==> config.mk <==
export PLATFORM = ihp-sg13g2
export DESIGN_NAME = conv_sequencer
export DESIGN_NICKNAME = d
export VERILOG_FILES = /design/src/rtl/conv_sequencer.sv
export SDC_FILE = /design/constraint.sdc
export NUM_CORES = 1
export LEC_CHECK = 0
export BUFFER_PORTS_ARGS = -buffer_cell sg13g2_buf_2
export CAP_MARGIN = 10
export CORE_MARGIN = 20
export CORE_UTILIZATION = 50
export DETAILED_ROUTE_END_ITERATION = 12
export PLACE_DENSITY = 0.73
export SLEW_MARGIN = 10
export SYNTH_ARGS = -nofsm -noshare
export SYNTH_HDL_FRONTEND = slang
export SYNTH_SLANG_ARGS = --single-unit
==> constraint.sdc <==
create_clock -name clk -period 1.16 [get_ports clk]
set_input_delay 0.232 -clock clk [delete_from_list [all_inputs] [get_ports clk]]
set_output_delay 0.232 -clock clk [all_outputs]
set_load 0.005 [all_outputs]
==> src/rtl/conv_sequencer.sv <==
// Convolution layer sequencer: runs the external iterator once per output feature map.
// Latency: start accepted -> CLEAR next cycle; the done pulse comes one cycle after the last NEXT.
// Backpressure: out_ready=0 in RUN freezes the iterator and blocks writes with no state change.
// Optional feature macro: CONV_SEQUENCER_PERF_EN adds the cycle_count busy-cycle counter port.
module conv_sequencer #(
  parameter int MAP_W = 8,
  parameter int CNT_W = 32
) (
  input  logic             clk,
  input  logic             reset,
  input  logic             start,
  input  logic             abort,
  input  logic [MAP_W-1:0] num_maps,
  input  logic             out_ready,
  input  logic             iter_save,
  input  logic             iter_finish,
  output logic             iter_en,
  output logic             iter_reset,
  output logic [MAP_W-1:0] map_idx,
  output logic             wr_en,
  output logic             busy,
  output logic             done
`ifdef CONV_SEQUENCER_PERF_EN
  ,
  output logic [CNT_W-1:0] cycle_count
`endif
);

  typedef enum logic [2:0] {
    S_IDLE,
    S_CLEAR,
    S_RUN,
    S_NEXT,
    S_DONE
  } state_t;

  localparam logic [MAP_W-1:0] ONE = MAP_W'(1);

  state_t           state;
  state_t           state_nxt;
  logic [MAP_W-1:0] lat_maps;
  logic             accept;
  logic             kill;
  logic             last_map;

  // A start is only honoured in IDLE; abort only matters once a layer is under way.
  assign accept   = (state == S_IDLE) && start;
  assign kill     = abort && (state != S_IDLE);
  assign last_map = (map_idx == lat_maps - ONE);

  // Next-state and Moore outputs, with abort and then reset overriding everything.
  always_comb begin
    state_nxt  = state;
    iter_en    = 1'b0;
    iter_reset = 1'b0;
    busy       = 1'b0;
    done       = 1'b0;
    unique case (state)
      S_IDLE: begin
        if (start) begin
          state_nxt = (num_maps == '0) ? S_DONE : S_CLEAR;
        end
      end
      S_CLEAR: begin
        busy       = 1'b1;
        iter_reset = 1'b1;
        state_nxt  = S_RUN;
      end
      S_RUN: begin
        busy    = 1'b1;
        iter_en = out_ready;
        if (iter_finish) begin
          state_nxt = S_NEXT;
        end
      end
      S_NEXT: begin
        busy      = 1'b1;
        state_nxt = last_map ? S_DONE : S_CLEAR;
      end
      S_DONE: begin
        busy      = 1'b1;
        done      = 1'b1;
        state_nxt = S_IDLE;
      end
      default: begin
        state_nxt = S_IDLE;
      end
    endcase
    // Abort drops the layer: clear the iterator, no write, no completion pulse.
    if (kill) begin
      state_nxt  = S_IDLE;
      iter_reset = 1'b1;
      iter_en    = 1'b0;
      done       = 1'b0;
    end
    // Reset holds the iterator cleared and reports the block as idle.
    if (reset) begin
      state_nxt  = S_IDLE;
      iter_reset = 1'b1;
      iter_en    = 1'b0;
      busy       = 1'b0;
      done       = 1'b0;
    end
  end

  // Writes only happen when the iterator is actually stepping.
  assign wr_en = iter_save && iter_en;

  // State, latched map count and map index; index holds across DONE/IDLE until the next start.
  always_ff @(posedge clk) begin
    if (reset) begin
      state    <= S_IDLE;
      lat_maps <= '0;
      map_idx  <= '0;
    end else begin
      state <= state_nxt;
      if (accept) begin
        lat_maps <= num_maps;
        map_idx  <= '0;
      end else if ((state == S_NEXT) && !kill && !last_map) begin
        map_idx <= map_idx + ONE;
      end
    end
  end

`ifdef CONV_SEQUENCER_PERF_EN
  // Busy-cycle counter: restarts on each accepted start, saturates rather than wrapping.
  always_ff @(posedge clk) begin
    if (reset) begin
      cycle_count <= '0;
    end else if (accept) begin
      cycle_count <= '0;
    end else if (busy && (cycle_count != '1)) begin
      cycle_count <= cycle_count + CNT_W'(1);
    end
  end
`endif

endmodule

== Yosys cells after proc, flatten, opt, wreduce, memory -nomap -nowiden ==
Cells that the tools add are included.

* Latch bits: 0
* Memory bits (read-only): 0
* Memories: 0
* Output and inout port bits: 13
* RAM bits: 0
* Input bits: 15
* Register bits: 19
* Logic and storage cells: 42

* Shift operators: 0
* Reduce and logical (&&, ||, !) cells: 14
* Add/subtract/negate cells: 2
* Multipliers: 0
* Divide/modulo/power cells: 0
* Muxes and demuxes: 16
* Order comparisons: 0
* Eq/ne operators: 7
* Bitwise operators: 0

{| class="wikitable"
|+ Operators with widths
! cell !! count
|-
| $mux 3 || 4
|-
| $pmux 3 s4 || 1
|-
| $mux 1 || 11
|-
| $add 8x1->8 const B || 1
|-
| $eq 8x8->1 || 1
|-
| $logic_not 8->1 || 1
|-
| $sub 8x1->8 const B || 1
|-
| $eq 3x2->1 const B || 2
|-
| $logic_and 1x1->1 || 5
|-
| $ne 2x2->1 const B || 2
|-
| $reduce_or 2->1 || 2
|-
| $reduce_or 4->1 || 1
|-
| $eq 3x1->1 const B || 1
|-
| $eq 3x3->1 const B || 1
|-
| $logic_not 3->1 || 1
|-
| $reduce_bool 3->1 || 1
|-
| $logic_not 1->1 || 2
|-
| $reduce_and 2->1 || 1
|}

== Longest topological paths before layout ==
Gate-level depths: netlist of the first run.

* Word-level depth: 5
* Mapped depth: 8
* Gate-level depth less buffers: 6

== Least setup slack after synthesis of the first run ==
Ideal clock, no wire load.

* Path kind: register to register
* From: reg lat_maps[1]
* To: reg map_idx[5]
* Path buffers: 2
* Cell stages (with the launch flop): 9
* Setup slack: -94 ps
* Arrival time: 1,125 ps
* Clock period less this slack: 1,254 ps
* Required time: 1,031 ps
* Library setup time: 129 ps
* Cell sequence: dfrbpq_1 or4_1 nor4_1 or3_1 and4_1 buf_8 buf_16 o21ai_1 a21oi_1

* Cells in the longest elaborated chain, start to end: 4

{| class="wikitable"
|+ Ends and longest elaborated chain
! element !! line !! RTL
|-
| from (decl) || 41 || <nowiki>logic [MAP_W-1:0] lat_maps;</nowiki>
|-
| from (signal assigned) || 118 || <nowiki>lat_maps <= num_maps;</nowiki>
|-
| $sub 8x1->8 || 49 || <nowiki>assign last_map = (map_idx == lat_maps - ONE);</nowiki>
|-
| $eq 8x8->1 || 49 ||
|-
| $logic_not 1->1 || 120 || <nowiki>end else if ((state == S_NEXT) && !kill && !last_map) begin</nowiki>
|-
| $logic_and 1x1->1 || 120 ||
|-
| to (signal assigned) || 121 || <nowiki>map_idx <= map_idx + ONE;</nowiki>
|-
| to (decl) || 19 || <nowiki>output logic [MAP_W-1:0] map_idx,</nowiki>
|}

No other way between the ends.
A chain may end at the register's enable or synchronous reset.

== Worst setup path after layout of the first run ==
* From: reg lat_maps[3]
* To: reg map_idx[3]

The elaborated chain is that of the path after synthesis.

==> results of run 1 <==
## per-stage QoR
step	power, uW	area [um2]
after floorplan	1060	2460
after global placement	1110	2830
after detailed placement	1120	2830
after CTS	1390	2990
after global routing	1460	3070
final	1400	3070
## kinds of logic (layout without fill, tap and decap cells)
| group | count (synthesis) | count (layout) | synth area share (%) |
|---|---|---|---|
| flops | 19 | 19 | 40.3 |
| other cells | 1 | 19 | 0.314 |
| simple gates | 85 | 85 | 34.0 |
| xor+xnor | 7 | 7 | 4.40 |
| compound gates | 37 | 37 | 15.3 |
| mux | 1 | 1 | 0.786 |
| buf+inv | 9 | 76 | 4.87 |
## placed cells by master (no fill, tap or decap), types with 2 or more instances in the layout
cell type	count
a221oi_1	2
buf_2	37
or3_1	11
nor2b_1	7
xnor2_1	3
buf_1	30
tiehi	19
dfrbpq_2	7
nor4_1	4
nor2_1	5
xor2_1	4
nand2b_1	5
inv_1	5
or2_1	3
dfrbpq_1	12
nand2_1	25
nand4_1	3
nor2_2	3
a21oi_1	18
nor4_2	3
nor3_2	2
buf_8	3
a22oi_1	2
nand3_1	4
nand2_2	2
o21ai_1	14
and2_1	4
## how the worst max path moves through the flow
stage	slack (ns)	depth (start not counted)	endpoint	startpoint
2_1_floorplan	-0.07	8	map_idx[5]	lat_maps[0]
3_3_place_gp	-0.11	7	map_idx[0]	map_idx[3]
3_5_place_dp	-0.17	7	map_idx[0]	map_idx[3]
4_1_cts	-0.16	7	map_idx[0]	lat_maps[3]
5_1_grt	-0.29	7	map_idx[3]	lat_maps[3]
6_report	-0.18	7	map_idx[3]	lat_maps[3]
## state kept, by name (all words and copies together), names as in the netlist
| name | cells |
|---|---|
| lat_maps | 8 |
| map_idx | 8 |
| state | 3 |
## final cells by class
cell class	instances	area, um2	share of cell area [%]
multi-input cells	130	1320	43.1
flip-flops and latches	19	943	30.8
repair buffers	64	579	18.9
tie cells	19	138	4.49
clock buffers	7	59.9	1.95
inverters	4	21.8	0.710
clock inverters	1	5.44	0.177
## worst max-delay path, stage by stage, from the launching register on
cell      delay (ns)
dfrbpq_2        0.21
or4_1           0.27
xnor2_1         0.12
a221oi_1        0.10
and4_2          0.26
buf_8           0.10
o21ai_1         0.07
a21oi_1         0.08
## power groups by stage
stage               combinational [uW]  clock, uW  sequential (uW)
floorplan                          116          0              940
global placement                   174          0              939
detailed placement                 182          0              940
CTS                                199        267              926
global route                       233        298              928
finish                             212        259              928
## repair_timing
action | 4_1_cts | 5_1_grt
endpoints found under the setup margin | 13 | 23
pin swaps | 9 | 10
gates cloned | 0 | 0
gates resized for setup | 10 | 14
setup buffers | 7 | 2
## layer usage
layer,GRT usage [%],vias up,wire length [um]
Metal5,0,-,0
Metal4,0,0,298
Metal3,9.26,57,1970
Metal2,18.3,600,2930
Metal1,-,725,-
==> flow_metrics.env, run 1 <==
export IMPL_post_drt_via_cell_ratio=5.66
export IMPL_vias=1382
export IMPL_fp_dieArea_um2=11700
export IMPL_first_global_vias=1331
export IMPL_hold_viol_final=0
export IMPL_maxCapViolCount=0
export IMPL_clock_sinks=19
export IMPL_worst_slack_ns=-0.185
export IMPL_setup_viol=12
export IMPL_place_worst_setup_slack_ns=-0.169
export IMPL_die_y_um=108
export IMPL_setup_tns_final_ns=-1.61
export IMPL_core_um2=4350
export IMPL_dp_cells=227
export IMPL_nFillCells=231
export IMPL_violations="setup timing"
export IMPL_die_x_um=108
export IMPL_yosysUniqueCellTypes=29
export IMPL_synthFlopType="dfrbpq_1"
export IMPL_row_count=17
export IMPL_cts_root_buf="buf_2"
export IMPL_hold_path_depth=3
export IMPL_leakage_uw=0.0939
export IMPL_synthesis_yosys_warnings=1
export IMPL_clk_pin_slew_ns=0.07
export IMPL_power_per_cell_area_nw_per_um2=456
export IMPL_grt_total_usage_pct=6.60
export IMPL_fin_skew_ns=0.00696
export IMPL_holdWs_ns=0.218
export IMPL_endpoint_kind="flop"
export IMPL_synth_most_common_cell="nand2_1"
export IMPL_p_clk_share_pct=18.5
export IMPL_grt_max_degree=9
export IMPL_yosys_top_cells_count="nand2_1 (27), dfrbpq_1 (19), a21oi_1 (18)"
export IMPL_path_max_fanout=8
export IMPL_overflow=0
export IMPL_synth_top_area_share_pct=40.3
export IMPL_cp_start_kind="flop"
export IMPL_synthCells=159
export IMPL_tightestPinTransition_ns=0.258
export IMPL_finalMaxSlewViolations=0
export IMPL_worstHoldEndpoint="lat_maps[5]"
export IMPL_hold_buffers=0
export IMPL_clock_path_buffers=2
export IMPL_synth_seq_cells=19
export IMPL_p_seq_share_pct=66.3
export IMPL_synth_area_leader_cell="dfrbpq_1"
export IMPL_p_switching_uw=279
export IMPL_critPathArrivalTime_ns=1.39
export IMPL_drtPass1Iterations=4
export IMPL_reg2reg_from="lat_maps[3]"
export IMPL_gp_congestion=0.563
export IMPL_cts_buffers=5
export IMPL_synth_seq_area_share_pct=40.3
export IMPL_regToRegSetupSlack_ns=-0.18
export IMPL_switching_share_pct=20.0
export IMPL_place_hpwl_um=4070
export IMPL_diodes=0
export IMPL_drive_gt1_share_pct=24.2
export IMPL_drc=0
export IMPL_required_ns=1.21
export IMPL_clock_fmax_mhz=744
export IMPL_grt_pass1_wl_um=8270
export IMPL_power_frac_comb_pct=15.1
export IMPL_intPower_uw=1120
export IMPL_drv_fanout=0
export IMPL_antenna_left=0
export IMPL_syn_area_per_cell_um2=14.5
export IMPL_final_cells=244
export IMPL_clk_latency_ns=0.19
export IMPL_finalCritPeriodShare_pct=116
export IMPL_areaGrowthSynthToFinish_pct=32.9
export IMPL_cts_max_level=2
export IMPL_io_buffers=27
export IMPL_io_pins=28
export IMPL_utilization_pct=70.5
export IMPL_cts_tree="done"
export IMPL_wl_per_cell_um=21.3
export IMPL_syn_cell_area_um2=2310
export IMPL_drt_initial_drc_count=95
export IMPL_n_tap_cell=0
export IMPL_layout_min_cycle_time_ns=1.34
export IMPL_status="complete, but fails checks"
export IMPL_grt_antenna_before_repair=0
export IMPL_wl_um=5200
export IMPL_reg2reg_to="map_idx[3]"
export IMPL_slew_headroom_pct=89.7
export IMPL_rsz0062_at_grt="yes"
export IMPL_start_util_pct=53.1
export IMPL_final_nets=258
export IMPL_synth_area_leaders="dfrbpq_1 (40%), nand2_1 (8.5%), a21oi_1 (7.1%)"
export IMPL_criticalPathCategory="flop to flop"
export IMPL_irDropWorstVdd_mv=5.40
export IMPL_worstRegToRegCells=7
export IMPL_min_path_type="primary input to flop"
export IMPL_holdCritStartpoint="num_maps[5]"
Power figures use the tool's default switching activity.
==> run 2: changes to the inputs <==
Clock period 1.16 ns to 1.1 ns, I/O delays scaled along.
==> run 2 against run 1 <==
Against the previous run:
- clock-buffer cell count stayed put
- wire length is 4.2% lower
- maximum frequency is 1.3% higher
- flip-flop and latch count stayed put
- combinational power is 9.9% higher
- die area stayed put
- the run still ends with setup timing unresolved
- core utilization is 2.2 points higher
- final cell count is 4.1% higher
- via count is 2.9% lower
==> flow_metrics.env, run 2 (synthesized netlist as in run 1, its figures left out) <==
export IMPL_die_x_um=108
export IMPL_cts_buffers=5
export IMPL_nFillCells=221
export IMPL_overflow=0
export IMPL_fin_skew_ns=0.00981
export IMPL_final_nets=268
export IMPL_cts_max_level=2
export IMPL_finalCritPeriodShare_pct=121
export IMPL_intPower_uw=1190
export IMPL_setup_viol=13
export IMPL_path_delay_family="simple AND/OR/NAND/NOR gates"
export IMPL_clock_sinks=19
export IMPL_antenna_left=0
export IMPL_gp_congestion=0.560
export IMPL_tightestPinTransition_ns=0.223
export IMPL_irDropWorstVdd_mv=3.09
export IMPL_grt_total_usage_pct=6.39
export IMPL_required_ns=1.17
export IMPL_maxCapViolCount=0
export IMPL_first_global_vias=1367
export IMPL_vias=1342
export IMPL_wl_per_cell_um=19.6
export IMPL_top_regs="lat_maps (8), map_idx (8), state (3)"
export IMPL_wl_um=4980
export IMPL_clock_fmax_mhz=753
export IMPL_cp_depth=7
export IMPL_p_seq_share_pct=65.9
export IMPL_final_cell_mix="buf_2 (41), buf_1 (34), nand2_1 (26), tiehi (19), a21oi_1 (18)"
export IMPL_clk_pin_slew_ns=0.06
export IMPL_switching_share_pct=19.5
export IMPL_fp_dieArea_um2=11700
export IMPL_layout_min_cycle_time_ns=1.33
export IMPL_drv_fanout=0
export IMPL_cts_tree="done"
export IMPL_core_um2=4350
export IMPL_min_path_type="primary input to flop"
export IMPL_cpMaxStageDelayCell="or4_1"
export IMPL_p_switching_uw=289
export IMPL_io_pins=28
export IMPL_n_tap_cell=0
export IMPL_drc=0
export IMPL_drt_initial_drc_count=117
export IMPL_final_common_cell="buf_2"
export IMPL_finalMaxSlewViolations=0
export IMPL_rsz0062_at_grt="yes"
export IMPL_leakage_uw=0.0908
export IMPL_utilization_pct=72.8
export IMPL_drtPass1Iterations=4
export IMPL_post_drt_via_cell_ratio=5.28
export IMPL_path_cells="or4_1 -> nor4_2 -> or3_1 -> and4_2 -> buf_2 -> o21ai_1 -> a21oi_1"
export IMPL_cp_start_kind="flop"
export IMPL_place_worst_setup_slack_ns=-0.211
export IMPL_place_hpwl_um=4010
export IMPL_path_max_fanout=4
export IMPL_hold_path_depth=3
export IMPL_worst_slack_ns=-0.228
export IMPL_cpPeakStageDelay_ns=0.27
export IMPL_power_per_cell_area_nw_per_um2=467
export IMPL_clock_path_buffers=2
export IMPL_power_frac_comb_pct=15.7
export IMPL_endpoint_kind="flop"
export IMPL_clk_latency_ns=0.20
export IMPL_grt_max_degree=9
export IMPL_diodes=0
export IMPL_critPathArrivalTime_ns=1.39
export IMPL_critical_path_buf_inv_count=1
export IMPL_io_buffers=27
export IMPL_slew_headroom_pct=91.1
export IMPL_start_util_pct=53.1
export IMPL_row_count=17
export IMPL_p_clk_share_pct=18.3
export IMPL_total_power_uw=1480
export IMPL_die_y_um=108
export IMPL_worstRegToRegCells=7
export IMPL_drive_gt1_share_pct=24.4
export IMPL_violations="setup timing"
export IMPL_grt_antenna_before_repair=0
export IMPL_status="complete, but fails checks"
export IMPL_cts_root_buf="buf_2"
export IMPL_criticalPathCategory="flop to flop"
export IMPL_grt_pass1_wl_um=8060
export IMPL_areaGrowthSynthToFinish_pct=37.1
export IMPL_hold_viol_final=0
-- run 2: what timing repair did --
item | 4_1_cts | 5_1_grt
setup buffers | 1 | 7
pin swaps | 8 | 9
hold buffers | 0 | 0
endpoints found under the setup margin | 22 | 15
cloned | 0 | 0
gates resized for setup | 14 | 9
-- run 2: area by class of cell --
| type | instances | area (um2) | area share, % |
|---|---|---|---|
| inverters | 4 | 21.8 | 0.688 |
| tie cells | 19 | 138 | 4.36 |
| clock buffers | 7 | 59.9 | 1.89 |
| flip-flops and latches | 19 | 938 | 29.6 |
| clock inverters | 1 | 5.44 | 0.172 |
| multi-input cells | 130 | 1320 | 41.7 |
| repair buffers | 74 | 682 | 21.6 |
-- run 2: worst register-to-register path: stages (launching register included) --
cell      delay [ns]
dfrbpq_2        0.21
or4_1           0.27
nor4_2          0.11
or3_1           0.12
and4_2          0.22
buf_2           0.11
o21ai_1         0.07
a21oi_1         0.07
-- run 2: routing by layer --
layer   wire (um)  GRT usage [%]  up-vias
Metal2       2800           16.6      579
Metal4        134              0        0
Metal5          0              0        -
Metal1          -              -      745
Metal3       2040           9.78       18
-- run 2: worst paths after layout --
check                            startpoint           to  slack [ns]
worst min register to register  lat_maps[7]  lat_maps[7]        0.32
worst max register to register  lat_maps[3]   map_idx[7]       -0.23
worst max-delay path            lat_maps[3]   map_idx[7]       -0.23
worst min-delay path            num_maps[1]  lat_maps[1]        0.19
-- run 2: through the flow --
step / TNS, ns / instances / hold WS (ns) / area [um2]
floorplan: -1.30 / 177 / 0.280 / 2460
global placement: -1.33 / 238 / 0.309 / 2920
detailed placement: -1.96 / 238 / 0.305 / 2920
CTS: -2.17 / 247 / 0.182 / 3070
global route: -3.34 / 254 / 0.172 / 3160
finish: -2.27 / 254 / 0.186 / 3160
-- run 2: power by group through the flow --
stage | registers [uW] | clock network (uW) | logic, uW
5_1_grt | 975 | 314 | 259
4_1_cts | 974 | 281 | 212
6_report | 975 | 271 | 233
3_5_place_dp | 990 | 0 | 203
3_3_place_gp | 989 | 0 | 196
2_1_floorplan | 991 | 0 | 122
==> run 3: changes to the inputs <==
Settings changed: RECOVER_POWER set to 50.
==> run 3 against run 2 <==
Against the previous run:
- the run still ends with setup timing unresolved
- clock skew barely moved
- sequential power about the same
- power is essentially flat
- design area down 0.46%
- setup slack better by 0.0021 ns
- register-to-register slack about the same
- core utilization shrank 0.33 points
- sequential share of layout area is 0.14 points higher
- first-iteration DRC count down 7.7%
- wire length shrank 0.28%
- critical endpoint unchanged
- largest power group unchanged
- highest routed layer unchanged
==> flow_metrics.env, run 3 (synthesized netlist as in run 1, its figures left out) <==
export IMPL_status="complete, but fails checks"
export IMPL_violations="setup timing"
export IMPL_n_tap_cell=0
export IMPL_wl_per_cell_um=19.5
export IMPL_post_drt_via_cell_ratio=5.31
export IMPL_timing_critical_path_from="lat_maps[3]"
export IMPL_fin_skew_ns=0.00981
export IMPL_final_nets=268
export IMPL_top_regs="lat_maps (8), map_idx (8), state (3)"
export IMPL_clock_fmax_mhz=754
export IMPL_p_switching_uw=289
export IMPL_min_path_type="primary input to flop"
export IMPL_slew_headroom_pct=91.1
export IMPL_drtPass1Iterations=4
export IMPL_p_seq_share_pct=66.0
export IMPL_antenna_left=0
export IMPL_top_layer="Metal4"
export IMPL_wl_metal4_um=157
export IMPL_fp_dieArea_um2=11700
export IMPL_final_cells=254
export IMPL_critPathArrivalTime_ns=1.39
export IMPL_grt_pass1_wl_um=8060
export IMPL_final_common_cell="buf_1"
export IMPL_holdCritStartpoint="num_maps[1]"
export IMPL_maxCapViolCount=0
export IMPL_endpoint_kind="flop"
export IMPL_intPower_uw=1190
export IMPL_hold_viol_final=0
export IMPL_leakage_uw=0.0905
export IMPL_switching_share_pct=19.6
export IMPL_diodes=0
export IMPL_drt_initial_drc_count=108
export IMPL_hold_buffers=0
export IMPL_row_count=17
export IMPL_finalMaxSlewViolations=0
export IMPL_gp_congestion=0.560
export IMPL_finalCritPeriodShare_pct=121
export IMPL_areaGrowthSynthToFinish_pct=36.5
export IMPL_vias=1349
export IMPL_power_frac_comb_pct=15.7
export IMPL_io_pins=28
export IMPL_overflow=0
export IMPL_reg2reg_from="lat_maps[3]"
export IMPL_clock_path_buffers=2
export IMPL_layout_min_cycle_time_ns=1.33
export IMPL_criticalPathCategory="flop to flop"
export IMPL_cts_root_buf="buf_2"
export IMPL_power_per_cell_area_nw_per_um2=469
export IMPL_first_global_vias=1367
export IMPL_path_max_fanout=4
export IMPL_required_ns=1.17
export IMPL_start_util_pct=53.1
export IMPL_dp_cells=238
export IMPL_cts_buffers=5
export IMPL_nFillCells=224
export IMPL_irDropWorstVdd_mv=3.11
export IMPL_drc=0
export IMPL_utilization_pct=72.4
export IMPL_final_cell_mix="buf_1 (42), buf_2 (33), nand2_1 (26), tiehi (19), a21oi_1 (18)"
export IMPL_p_clk_share_pct=18.4
export IMPL_rsz0062_at_grt="yes"
export IMPL_wl_um=4970
export IMPL_grt_max_degree=9
export IMPL_grt_antenna_before_repair=0
export IMPL_clk_pin_slew_ns=0.06
export IMPL_die_x_um=108
export IMPL_clock_sinks=19
export IMPL_clk_latency_ns=0.20
export IMPL_core_um2=4350
export IMPL_cp_start_kind="flop"
export IMPL_setup_tns_final_ns=-2.29
export IMPL_cts_max_level=2
export IMPL_metal3_length_um=2030
export IMPL_die_y_um=108
export IMPL_io_buffers=27
export IMPL_setup_viol=13
export IMPL_drive_gt1_share_pct=21.3
export IMPL_tightestPinTransition_ns=0.223
export IMPL_wl_metal2_um=2770
export IMPL_drv_fanout=0
export IMPL_grt_total_usage_pct=6.39
export IMPL_place_hpwl_um=4010
export IMPL_worst_slack_ns=-0.226
export IMPL_cts_tree="done"
[run 3: layout make-up]
cell class,instances,area [um2],share of cell area (%)
clock inverters,1,5.44,0.173
multi-input cells,130,1320,41.9
inverters,4,21.8,0.691
repair buffers,74,668,21.2
clock buffers,7,59.9,1.90
flip-flops and latches,19,938,29.8
tie cells,19,138,4.38
[run 3: worst max-delay path: stages, from the launching register on]
cell      delay (ns)
dfrbpq_2        0.21
or4_1           0.27
nor4_2          0.11
or3_1           0.12
and4_2          0.22
buf_2           0.11
o21ai_1         0.07
a21oi_1         0.07
[run 3: stage by stage]
stage / hold slack [ns] / setup slack, ns / area [um2] / total power (uW)
floorplan: 0.280 / -0.133 / 2460 / 1110
global placement: 0.309 / -0.145 / 2920 / 1190
detailed placement: 0.305 / -0.211 / 2920 / 1190
CTS: 0.182 / -0.218 / 3070 / 1470
global route: 0.172 / -0.286 / 3150 / 1550
finish: 0.185 / -0.226 / 3150 / 1480
[run 3: worst paths after layout]
check                      to  slack, ns  cells past startpoint
hold / removal    lat_maps[1]       0.19                      3
hold reg to reg   lat_maps[7]       0.32                      2
setup / recovery   map_idx[7]      -0.23                      7
setup reg to reg   map_idx[7]      -0.23                      7
[run 3: what timing repair did]
item | in CTS | in global routing
pin swaps | 8 | 9
gates cloned | 0 | 0
setup buffers | 1 | 7
gates resized for setup | 14 | 9
endpoints found under the setup margin | 22 | 15
[run 3: power by group through the flow]
stage                     clock network, uW  logic, uW  registers [uW]
after CTS                               281        212             974
after global placement                    0        196             989
after detailed placement                  0        203             990
after floorplan                           0        122             991
final                                   271        232             975
after global routing                    314        258             975
[run 3: routing by layer]
metal / vias up / GRT usage (%)
Metal1: 745 / -
Metal3: 26 / 9.78
Metal2: 578 / 16.6
Metal4: 0 / 0
Metal5: - / 0
